File: config.mk
export PLATFORM = ihp-sg13g2
export DESIGN_NAME = fifo_write_arbiter
export DESIGN_NICKNAME = d
export VERILOG_FILES = /design/src/rtl/fifo_write_arbiter.sv
export SDC_FILE = /design/constraint.sdc
export NUM_CORES = 1
export LEC_CHECK = 0
export CAP_MARGIN = 25
export CORE_AREA = 20 20 83 86
export CTS_CLUSTER_SIZE = 5
export DETAILED_ROUTE_END_ITERATION = 7
export DIE_AREA = 0 0 103 106
export DONT_BUFFER_PORTS = 1
export PLACE_DENSITY = 0.55
export SLEW_MARGIN = 10
export SYNTH_ARGS = -nofsm -noshare
export SYNTH_HDL_FRONTEND = slang
export SYNTH_SLANG_ARGS = --single-unit
File: constraint.sdc
create_clock -name w_clk -period 1.2 [get_ports w_clk]
set_input_delay 0.12 -clock w_clk [delete_from_list [all_inputs] [get_ports w_clk]]
set_output_delay 0.12 -clock w_clk [all_outputs]
set_load 0.01 [all_outputs]
File: src/rtl/fifo_write_arbiter.sv
// fifo_write_arbiter: round-robin merge of NUM_REQ write requesters onto a single FIFO write port.
// Define ARB_BURST_EN to compile in the burst-lock FSM (up to MAX_BURST back-to-back writes per grant).
module fifo_write_arbiter #(
    parameter int NUM_REQ    = 4,
    parameter int DATA_WIDTH = 8,
    parameter int MAX_BURST  = 4
) (
    input  logic                          w_clk,
    input  logic                          w_rst,
    input  logic [NUM_REQ-1:0]            req,
    input  logic [NUM_REQ*DATA_WIDTH-1:0] req_data,
    input  logic                          w_full,
    output logic [NUM_REQ-1:0]            ack,
    output logic                          w_req,
    output logic [DATA_WIDTH-1:0]         w_data,
    output logic [$clog2(NUM_REQ)-1:0]    grant_id,
    output logic                          busy
);
    localparam int IDX_W = $clog2(NUM_REQ);

    if (NUM_REQ < 2 || NUM_REQ > 8 || MAX_BURST < 1 || MAX_BURST > 16) begin : g_bad_param
        $error("fifo_write_arbiter: NUM_REQ must be 2..8 and MAX_BURST 1..16");
    end

    logic [IDX_W-1:0]   ptr;
    logic [IDX_W-1:0]   winner;
    logic [IDX_W-1:0]   cand;
    logic [NUM_REQ-1:0] elig;
    logic               any_elig;

    function automatic logic [IDX_W-1:0] next_idx(input logic [IDX_W-1:0] i);
        return (i == IDX_W'(NUM_REQ - 1)) ? '0 : i + 1'b1;
    endfunction

    // Scan downward so the candidate closest to ptr is the one left standing.
    always_comb begin
        winner   = ptr;
        cand     = ptr;
        any_elig = 1'b0;
        for (int k = NUM_REQ - 1; k >= 0; k--) begin
            cand = IDX_W'((int'(ptr) + k) % NUM_REQ);
            if (elig[cand]) begin
                winner   = cand;
                any_elig = 1'b1;
            end
        end
    end

    assign w_req = any_elig & ~w_full & w_rst;

    always_comb begin
        ack    = '0;
        w_data = '0;
        if (w_req) begin
            ack[winner] = 1'b1;
            w_data      = req_data[winner*DATA_WIDTH +: DATA_WIDTH];
        end
    end

    always_ff @(posedge w_clk or negedge w_rst) begin
        if (!w_rst) begin
            grant_id <= '0;
        end else if (w_req) begin
            grant_id <= winner;
        end
    end

`ifdef ARB_BURST_EN
    typedef enum logic {IDLE, LOCK} state_t;

    localparam int CNT_W = $clog2(MAX_BURST + 1);

    state_t           state, state_nxt;
    logic [IDX_W-1:0] owner, owner_nxt;
    logic [IDX_W-1:0] ptr_nxt;
    logic [CNT_W-1:0] cnt, cnt_nxt;

    assign elig = (state == LOCK) ? (req & (NUM_REQ'(1) << owner)) : req;
    assign busy = (state == LOCK);

    always_ff @(posedge w_clk or negedge w_rst) begin
        if (!w_rst) begin
            state <= IDLE;
            owner <= '0;
            ptr   <= '0;
            cnt   <= '0;
        end else begin
            state <= state_nxt;
            owner <= owner_nxt;
            ptr   <= ptr_nxt;
            cnt   <= cnt_nxt;
        end
    end

    // A dropped owner request releases the lock even while the FIFO is full.
    always_comb begin
        state_nxt = state;
        owner_nxt = owner;
        ptr_nxt   = ptr;
        cnt_nxt   = cnt;
        case (state)
            IDLE: begin
                if (w_req) begin
                    if (MAX_BURST > 1) begin
                        state_nxt = LOCK;
                        owner_nxt = winner;
                        cnt_nxt   = CNT_W'(1);
                    end else begin
                        ptr_nxt = next_idx(winner);
                    end
                end
            end
            LOCK: begin
                if (!req[owner]) begin
                    state_nxt = IDLE;
                    ptr_nxt   = next_idx(owner);
                    cnt_nxt   = '0;
                end else if (w_req) begin
                    if (cnt == CNT_W'(MAX_BURST - 1)) begin
                        state_nxt = IDLE;
                        ptr_nxt   = next_idx(owner);
                        cnt_nxt   = '0;
                    end else begin
                        cnt_nxt = cnt + 1'b1;
                    end
                end
            end
            default: state_nxt = IDLE;
        endcase
    end
`else
    assign elig = req;
    assign busy = 1'b0;

    always_ff @(posedge w_clk or negedge w_rst) begin
        if (!w_rst) begin
            ptr <= '0;
        end else if (w_req) begin
            ptr <= next_idx(winner);
        end
    end
`endif

endmodule

Word level (Yosys, flattened, before mapping)
Cells that the tools add are included.
{ "classes": {"n_addsub": 4, "order_cmp": 6, "n_eq_ne": 1, "shift": 1, "muxes": 21, "n_bitwise": 3, "reduce_logical": 1} }
{ "ops": {"columns": ["operator", "count"], "rows": [
  ["32-bit by 6-bit indexed part select with 8-bit output", 1],
  ["2-bit by 3-bit less-than comparator with 1-bit output (second input constant)", 5],
  ["2-bit 2-to-1 mux", 5],
  ["1-bit 2-to-1 mux", 9],
  ["1-bit binary-select mux with 2-bit select", 4],
  ["8-bit 2-to-1 mux", 1],
  ["2-bit by 1-bit adder with 2-bit output (second input constant)", 2],
  ["2-bit adder (second input constant)", 2],
  ["4-bit 2-to-1 mux", 1],
  ["1-bit AND", 2],
  ["1-bit demux with 2-bit select", 1],
  ["2-bit == test (second input constant)", 1],
  ["2-bit by 1-bit greater-or-equal comparator with 1-bit output (second input constant)", 1],
  ["1-bit logical AND", 1],
  ["1-bit inverter", 1]
]} }
{ "totals": {"reg_bits": 4, "inputBits": 39, "out_inout_bits": 16} }

Longest topological paths before layout
Gate-level depths: netlist of run 1.
{ "depth": {"word_depth": 12, "mapped_depth": 8} }

Worst setup path after synthesis of run 1
Ideal clock, no wire load.
{ "synth_path": {"kind": "reg2out", "from": "reg ptr[0]", "to": "out w_data[1]", "t_arrival_ns": 1.144, "t_required_ns": 1.080, "setup_slack_ns": -0.064, "path_stages_with_launch": 9, "path_buffers": 2, "path_cell_list": "dfrbpq_1 nor2b_2 o21ai_1 buf_4 nand2_2 nor2_2 buf_8 mux2_1 a21o_1"} }
{ "synth_between": {"elab_chain_len": 10, "word_cells_on_any_way": 23} }
{ "synth_rtl": {"columns": ["item", "line", "source"], "rows": [
  ["start: declaration", "25", "logic [IDX_W-1:0] ptr;"],
  ["start signal: assignment", "139", "ptr <= next_idx(winner);"],
  ["parallel branches: the longest is 9 deep, another holds 2-bit adder", null, null],
  ["8-bit 2-to-1 mux (*)", "54", "if (w_req) begin"],
  ["end: declaration", "15", "output logic [DATA_WIDTH-1:0] w_data,"]
]} }
Mark *: on every way between the ends. The select of a mux whose other input is x is not followed.

Worst setup path in the final report of run 1
{ "layout_path": {"from": "reg ptr[0]", "to": "out w_data[2]"} }
Same word-level chain as after synthesis.

==> results of run 1 <==
-- cell usage after synthesis (3+ instances only) --
library cell  number  share of area, %
nand2b_1           4               3.1
a21o_1            10                11
mux2_2             5               8.5
or2_1              3               2.3
buf_4              3               3.7
o21ai_1           12               9.2
nor2_1             4               2.5
a22oi_1            3               2.8
nand4_1            8               7.4
mux2_1             4               6.2
dfrbpq_1           4                17
inv_1              4               1.8
a21oi_1           10               7.7
-- layout by cell type (no fill, tap or decap), types with 5 or more instances in the layout --
cell type / instances
a21o_1: 10
a21oi_1: 10
buf_1: 22
buf_2: 9
mux2_2: 5
nand4_1: 8
o21ai_1: 12
-- power by group --
part	internal, mW	switching, mW
sequential	0.238	0.0325
combinational	0.266	0.232
clock	0.0582	0.0399
total	0.563	0.305
-- per-layer routing --
layer | GRT usage [%] | vias up | routed length, um
Metal3 | 8.00 | 27 | 1970
Metal5 | 0 | - | 0
Metal4 | 0 | 0 | 80
Metal1 | - | 403 | -
Metal2 | 10.3 | 345 | 1800
-- critical path, stage by stage, from the launching register on --
cell and delay (ps):
dfrbpq_2 200, nor2b_2 50, o21ai_1 150, nand2_2 100, nor2_2 110, buf_8 110, mux2_2 170, a21o_1 150
-- registers in the layout, summed over array words and instances (netlist names) --
name,flops
grant_id,2
ptr,2
-- final cells by class --
type	count	area, um^2
Timing Repair Buffer	32	316
Clock buffer	4	34.5
Multi-Input combinational cell	78	904
Fill cell	266	2290
Sequential cell	4	200
Inverter	4	21.8
Tie cell	1	7.26
-- final timing paths --
| path | slack [ps] | endpoint | startpoint | depth (start not counted) |
|---|---|---|---|---|
| setup / recovery | -90 | w_data[2] | ptr[0] | 7 |
| hold / removal | 70 | grant_id[0] | w_rst | 0 |
| setup reg to reg | -70 | ptr[1] | ptr[0] | 11 |
| hold reg to reg | 370 | grant_id[1] | grant_id[1] | 2 |
| max in group asynchronous | 1110 | ptr[1] | w_rst | 0 |
| min in group w_clk | 220 | ptr[1] | req[3] | 3 |
-- kinds of logic (layout without fill, tap and decap cells) --
| group | count (synthesis) | count (layout) | share of synthesized area, % |
|---|---|---|---|
| AND/OR/NAND/NOR | 32 | 32 | 26.4 |
| buffers and inverters | 10 | 40 | 8.78 |
| AO/OA/AOI/OAI | 37 | 37 | 33.0 |
| other | 1 | 1 | 0.616 |
| flip-flops | 4 | 4 | 16.6 |
| multiplexers | 9 | 9 | 14.6 |
-- stage by stage --
stage | power, mW | hold WS [ps] | instances
2_1_floorplan | 0.570 | 217 | 93
3_3_place_gp | 0.632 | 219 | 99
3_5_place_dp | 0.639 | 219 | 99
4_1_cts | 0.819 | 71.5 | 116
5_1_grt | 0.914 | 58.4 | 123
6_report | 0.868 | 72.2 | 123
-- timing repair --
action / 4_1_cts / 5_1_grt
setup buffers: 15 / 7
endpoints found under the setup margin: 10 / 13
cloned: 0 / 0
resized for setup: 8 / 10
endpoints found under the hold margin: 0 / 0
pin swaps: 6 / 11
==> run summary, run 1 <==
DRC - 0
DPL Wire Length - 3070 um
WP data required - 1080 ps
H-tree level count - 1
P per Cell Area - 585 mW/mm^2
Setup TNS - -785 ps
CP Data Arrival Time - 1170 ps
Sequential share of the synthesized area - 16.6%
Worst VDD drop - 3.74 mV
Leak Pwr - 148 nW
Max Slew Vio Count - 0
Final Hold Fails - 0
Worst-case clock skew - 1.07 ps
Num ports - 55
Max-fanout violation count - 0
Status - finished with violations
Final setup fails - 13
Worst-Margin Slew - 185 ps
Std-Cell Rows - 16
# diodes - 0
Failing checks - negative setup slack
Synth unique cells - 24
CTS clk-pin slew, worst paths - 30 ps
Initial antenna violation count - 0
GP Congestion - 0.576
Starting DRT DRC Count - 82
# hold bufs at CTS - 0
Vias in the first global route - 737
Mapped Area - 0.00118 mm^2
Unrepaired setup endpoints after global routing - yes
CTS Buf Count - 3
Area delta synth->final - 25.9%
Synth Instances - 93
Share of layout cells above drive strength 1 - 29.3%
Routed length per instance - 31.3 um
Vias per cell - 6.30
CTS tree - done
Clock Path Buffers - 2
Die ar. - 0.0109 mm^2
Fmax - 777 MHz
CP Class - reg2out
Synth warn - 1
Synth Net Count - 132
DRT Pass-1 Iters - 4
Layout Utilization - 39.3%
Port bufs - 0
Drt total wl - 3840 um
Mean Syn Cell Area - 12.7 um^2
Max Cap Viol - 0
Post-layout min period - 1290 ps
Post-route ant nets - 0
Largest net degree at the start of global routing - 9
Clock Root Buffer - buf_2
First-pass GRT wire length - 5200 um
Well tap count - 0
Core Area - 0.00377 mm^2
Die extent in x - 103 um
Die extent in y - 106 um
Final period util - 107%
Worst slew margin - 92.6%
DP Area - 0.00122 mm^2
Initial Utilization - 31.2%
Detailed-route via count - 775
GRT Total Usage - 4.51%
Pre-CTS setup slack - 46.4 ps
Worst setup margin - -87.6 ps
CP endpoint kind - output pin
Nets - 163
Synthesized flop and latch total - 4
Final Cell Area - 0.00148 mm^2
Crit-path max FO - 5
Clk Latency, worst-skew pair - 140 ps
Clock sink count - 4
Grt ovf - 0
CP Launch Type - register
Type of the tightest min-delay check - in2async
Top_reg_cell synth - dfrbpq_1
Power figures use the tool's default switching activity.
==> inputs of run 2 (changes only) <==
CAP_MARGIN = default   (was 25)
clock period = 1.1 ns   (was 1.2 ns; I/O delays follow)
==> run summary, run 2 (synthesized netlist as in run 1, its figures left out) <==
Status - finished with violations
Failing checks - negative setup slack
Drt total wl - 3740 um (-2.6%)
Post-layout min period - 1280 ps
Pre-CTS setup slack - -35.7 ps (-82.0 ps)
Vias per cell - 6.59 (+4.6%)
Unrepaired setup endpoints after global routing - yes
Die extent in x - 103 um (unchanged)
Final period util - 116%
First-pass GRT wire length - 5520 um (+6.1%)
Power Total - 906 uW (+4.5%)
Worst-case clock skew - 3.41 ps (+2.34 ps)
DRC - 0 (unchanged)
Nets - 155 (-4.9%)
Core Area - 0.00377 mm^2 (unchanged)
Metal2 usage - 11.3% (+0.92 points)
Initial antenna violation count - 0 (unchanged)
DR WL Metal3 - 1830 um (-6.9%)
Post-route ant nets - 0 (unchanged)
Detailed-route via count - 758 (-2.2%)
Vias in the first global route - 787 (+6.8%)
Die extent in y - 106 um (unchanged)
Leak Pwr - 150 nW (+1.2%)
Worst-Margin Slew - 180 ps (-5.36 ps)
Final hold slack - 62.7 ps (-9.55 ps)
GR Util Metal3 - 8.00% (unchanged)
Share of layout cells above drive strength 1 - 35.7% (+6.4 points)
# hold bufs at CTS - 0 (unchanged)
Type of the tightest min-delay check - in2async
Worst slew margin - 92.8% (+0.21 points)
Fmax - 783 MHz
Area delta synth->final - 23.1%
Worst VDD drop - 6.26 mV (+67%)
Max Cap Viol - 0 (unchanged)
Metal2 wire length - 1870 um (+4.1%)
DPL Wire Length - 3200 um (+4.0%)
CTS Buf Count - 3 (unchanged)
Metal4 GRT Util - 0% (unchanged)
CTS clk-pin slew, worst paths - 30 ps (about the same)
Final setup fails - 12 (-1)
CP Launch Type - register
Num ports - 55 (unchanged)
DP Area - 0.00127 mm^2 (+4.3%)
Crit-path max FO - 6 (+1)
Worst setup margin - -177 ps (-89.5 ps)
H-tree level count - 1 (unchanged)
Initial Utilization - 31.2% (unchanged)
Port bufs - 0 (unchanged)
Metal4 wire len - 43 um (-46%)
Most frequent cells in the layout - buf_1, o21ai_1, a21o_1
Routed length per instance - 32.6 um (+4.2%)
Grt ovf - 0 (unchanged)
Most common library cell in the layout ignoring fill and taps - buf_1
Largest net degree at the start of global routing - 9 (unchanged)
CP Class - reg2out
P per Cell Area - 625 mW/mm^2 (+6.8%)
Final Hold Fails - 0 (unchanged)
Clock Root Buffer - buf_2
# diodes - 0 (unchanged)
Clock Path Buffers - 2 (unchanged)
CTS tree - done
Clk Latency, worst-skew pair - 140 ps (about the same)
GRT Total Usage - 4.70% (+0.19 points)
Regs by FF count - grant_id (2), ptr (2)
CP Data Arrival Time - 1170 ps (about the same)
CP endpoint kind - output pin
Die ar. - 0.0109 mm^2 (unchanged)
Grt peak-use layer - Metal2
WP data required - 990 ps (-90 ps)
DRT Pass-1 Iters - 4 (unchanged)
Well tap count - 0 (unchanged)
Max-fanout violation count - 0 (unchanged)
GP Congestion - 0.594 (+3.0%)
Final Cell Area - 0.00145 mm^2 (-2.2%)
Filler cells - 264 (-0.75%)
Starting DRT DRC Count - 52 (-37%)
Std-Cell Rows - 16 (unchanged)
Max Slew Vio Count - 0 (unchanged)
Clock sink count - 4 (unchanged)
## run 2: changes by cell type in the layout (fill, tap and decap cells not counted)
cell and delta:
a21oi_1 -8, a21oi_2 +8, buf_1 -8, buf_4 +1
buf_8 -1, nor2_1 +1, nor2_2 -1, nor2b_1 +1
nor2b_2 -1, or2_1 +1, or2_2 -1
## run 2: final cells by class
type | instances | area, um^2 | area share, %
tie cells | 1 | 7.26 | 0.501
repair buffers | 24 | 249 | 17.1
clock buffers | 4 | 34.5 | 2.38
multi-input cells | 78 | 938 | 64.7
flip-flops and latches | 4 | 200 | 13.8
inverters | 4 | 21.8 | 1.50
## run 2: report_power, final
group          switching [mW]  internal [mW]
combinational           0.248          0.259
sequential             0.0347          0.260
clock                  0.0408         0.0634
## run 2: worst paths after layout
path                                  start     endpoint  slack (ps)  depth (start not counted)
max in group asynchronous             w_rst       ptr[1]        1010                          0
worst max register to register       ptr[0]       ptr[1]          50                          8
worst min register to register  grant_id[0]  grant_id[0]         390                          1
worst min-delay path                  w_rst  grant_id[0]          60                          0
min in group w_clk                   req[3]       ptr[1]         210                          3
worst max-delay path                 ptr[0]    w_data[0]        -180                          8
## run 2: repair_timing
action                     4_1_cts  5_1_grt
setup buffers                    6        0
pin swaps                        4        4
setup endpoints to repair       12       14
resized for setup               13        9
gates cloned                     0        0
## run 2: per-layer routing
layer	part of all wire, %	vias up
Metal1	-	387
Metal2	50	347
Metal4	1.1	0
Metal5	0	-
Metal3	49	24
## run 2: per-stage QoR
stage | TNS, ps | instances | utilization [%]
after floorplan | -694 | 93 | -
after global placement | -3.04 | 106 | 33.8
after detailed placement | -114 | 106 | 33.8
after CTS | -1620 | 116 | 37.2
after global routing | -2940 | 115 | 38.4
final | -1460 | 115 | 38.4
## run 2: critical path, stage by stage (launching register included)
cell and delay (ps):
dfrbpq_2 210, nor2b_2 40, o21ai_1 130, nand2_2 80
buf_2 110, buf_2 100, o21ai_1 120, a21oi_2 90
a21o_1 150
==> inputs of run 3 (changes only) <==
ABC_AREA = 1   (was default)
PLACE_DENSITY = 0.62   (was 0.55)
==> run summary, run 3 <==
Worst slew margin - 88.9% (-3.9 points)
Sequential share of the synthesized area - 13.8% (-2.8 points)
Mapped Area - 0.00142 mm^2 (+20%)
Max Cap Viol - 0 (unchanged)
Clock Path Buffers - 2 (unchanged)
# diodes - 0 (unchanged)
Synthesized flop and latch total - 4 (unchanged)
DR WL Metal3 - 1770 um (-3.3%)
Worst-case clock skew - 2.45 ps (-0.958 ps)
Max-fanout violation count - 0 (unchanged)
Area delta synth->final - 29.2%
Count leader, synth - nand2_1
Mean Syn Cell Area - 10.1 um^2 (-21%)
Final Hold Fails - 0 (unchanged)
Failing checks - negative setup slack
Crit-path max FO - 6 (unchanged)
First-pass GRT wire length - 6240 um (+13%)
Synth warn - 1 (unchanged)
Unrepaired setup endpoints after global routing - yes
Worst setup margin - -422 ps (-245 ps)
Max Slew Vio Count - 0 (unchanged)
CP endpoint kind - output pin
Port bufs - 0 (unchanged)
CTS tree - done
Core Area - 0.00377 mm^2 (unchanged)
H-tree level count - 1 (unchanged)
Synth Net Count - 180 (+36%)
Synth area leader - nand2_1
Worst-Margin Slew - 278 ps (+98.0 ps)
DP Area - 0.00155 mm^2 (+22%)
Status - finished with violations
Vias per cell - 5.30 (-20%)
Largest net degree at the start of global routing - 9 (unchanged)
DPL Wire Length - 3420 um (+7.0%)
Drt total wl - 4100 um (+9.6%)
Synth Instances - 141 (+52%)
Die extent in y - 106 um (unchanged)
Clock Root Buffer - buf_2
Final period util - 138% (+22 points)
Post-layout min period - 1520 ps (+245 ps)
Grt ovf - 0 (unchanged)
Regs by FF count - grant_id (2), ptr (2)
GRT Total Usage - 5.16% (+0.46 points)
Nets - 219 (+41%)
Clk Latency, worst-skew pair - 140 ps (about the same)
Final setup fails - 16 (+4)
Clock sink count - 4 (unchanged)
Reg2reg setup slack - -330 ps (-380 ps)
CTS Buf Count - 3 (unchanged)
Die extent in x - 103 um (unchanged)
Most frequent cells in the layout - nand2_1, nand3_1, buf_1
Starting DRT DRC Count - 70 (+35%)
Vias in the first global route - 975 (+24%)
Num ports - 55 (unchanged)
Initial Utilization - 37.6% (+6.4 points)
Top_reg_cell synth - dfrbpq_1
CP Data Arrival Time - 1410 ps (+240 ps)
CP Class - reg2out
WP data required - 990 ps (about the same)
Synth unique cells - 23 (-4.2%)
Share of layout cells above drive strength 1 - 36.9% (+1.2 points)
Die ar. - 0.0109 mm^2 (unchanged)
Final Cell Area - 0.00183 mm^2 (+26%)
Std-Cell Rows - 16 (unchanged)
Most common library cell in the layout ignoring fill and taps - nand2_1
CTS clk-pin slew, worst paths - 30 ps (about the same)
Synth top area share - 19.4% (+2.8 points)
Filler cells - 254 (-3.8%)
Metal4 wire len - 73 um (+70%)
DRC - 0 (unchanged)
Routed length per instance - 22.9 um (-30%)
Well tap count - 0 (unchanged)
Type of the tightest min-delay check - in2async
Post-route ant nets - 0 (unchanged)
DRT Pass-1 Iters - 4 (unchanged)
List of most frequent post-synthesis cells - nand2_1, nand3_1, nor2_1, inv_1, nor2b_1
Area contributors post-synth - nand2_1, nand3_1, dfrbpq_1
Fmax - 657 MHz (-16%)
# hold bufs at CTS - 0 (unchanged)
CP Launch Type - register
Initial antenna violation count - 0 (unchanged)
Metal2 wire length - 2260 um (+21%)
Detailed-route via count - 948 (+25%)
GP Congestion - 0.586 (-1.3%)
[run 3: final cells by class]
class	count	area (um^2)	area share (%)
sequential	4	200	10.9
inverter	10	68.9	3.76
clock buffer	4	34.5	1.88
timing repair buffer	41	399	21.8
tie	1	7.26	0.396
multi-input combinational	119	1120	61.3
[run 3: kinds of logic after synthesis]
kind of cell / share of synthesized area, %
and+or+nand+nor: 62.8
DFF: 13.8
AOI/OAI and AO/OA: 6.39
buffers and inverters: 14.5
xor gates and xnor gates: 2.05
other: 0.512
[run 3: through the flow]
| stage | TNS, ps | hold slack, ps | util [%] | std cells | setup WS (ps) |
|---|---|---|---|---|---|
| after floorplan | -1130 | 207 | - | 141 | -112 |
| after CTS | -4760 | 64.3 | 46.7 | 174 | -365 |
| after global routing | -7690 | 54.1 | 48.6 | 179 | -537 |
| final | -5690 | 67.3 | 48.6 | 179 | -422 |
| after detailed placement | -3670 | 209 | 41.2 | 161 | -273 |
| after global placement | -2760 | 209 | 41.2 | 161 | -211 |
[run 3: final timing paths]
kind,cells after the start,endpoint,start
setup / recovery,15,ack[0],ptr[0]
hold / removal,0,grant_id[1],w_rst
setup reg to reg,15,ptr[1],ptr[0]
hold reg to reg,2,grant_id[0],grant_id[0]
max in group asynchronous,0,ptr[0],w_rst
min in group w_clk,3,grant_id[0],w_full
[run 3: critical path, stage by stage (launching register included)]
cell,delay [ps]
dfrbpq_2,220
inv_4,50
nand2_1,90
nand2_1,70
nand2_1,70
nand2_1,60
nand2_2,60
nand2_2,50
nand2_2,60
nand2_2,40
nand2_2,120
buf_1,110
buf_2,90
nor2_2,60
inv_2,40
nor2_2,90
[run 3: repair_timing]
item                       4_1_cts  5_1_grt
setup endpoints to repair       16       16
gates cloned                     0        0
pin swaps                        9       10
setup buffers                    9        5
resized for setup               29       11
[run 3: metal layers]
layer | vias up | global-route usage, % | part of all wire (%)
Metal2 | 400 | 13.5 | 55
Metal5 | - | 0 | 0
Metal3 | 18 | 7.97 | 43
Metal1 | 530 | - | -
Metal4 | 0 | 0 | 1.8
Power of run 3 is not shown: default switching activity piles up to over one toggle a cycle in this logic, so the estimate is an artifact.
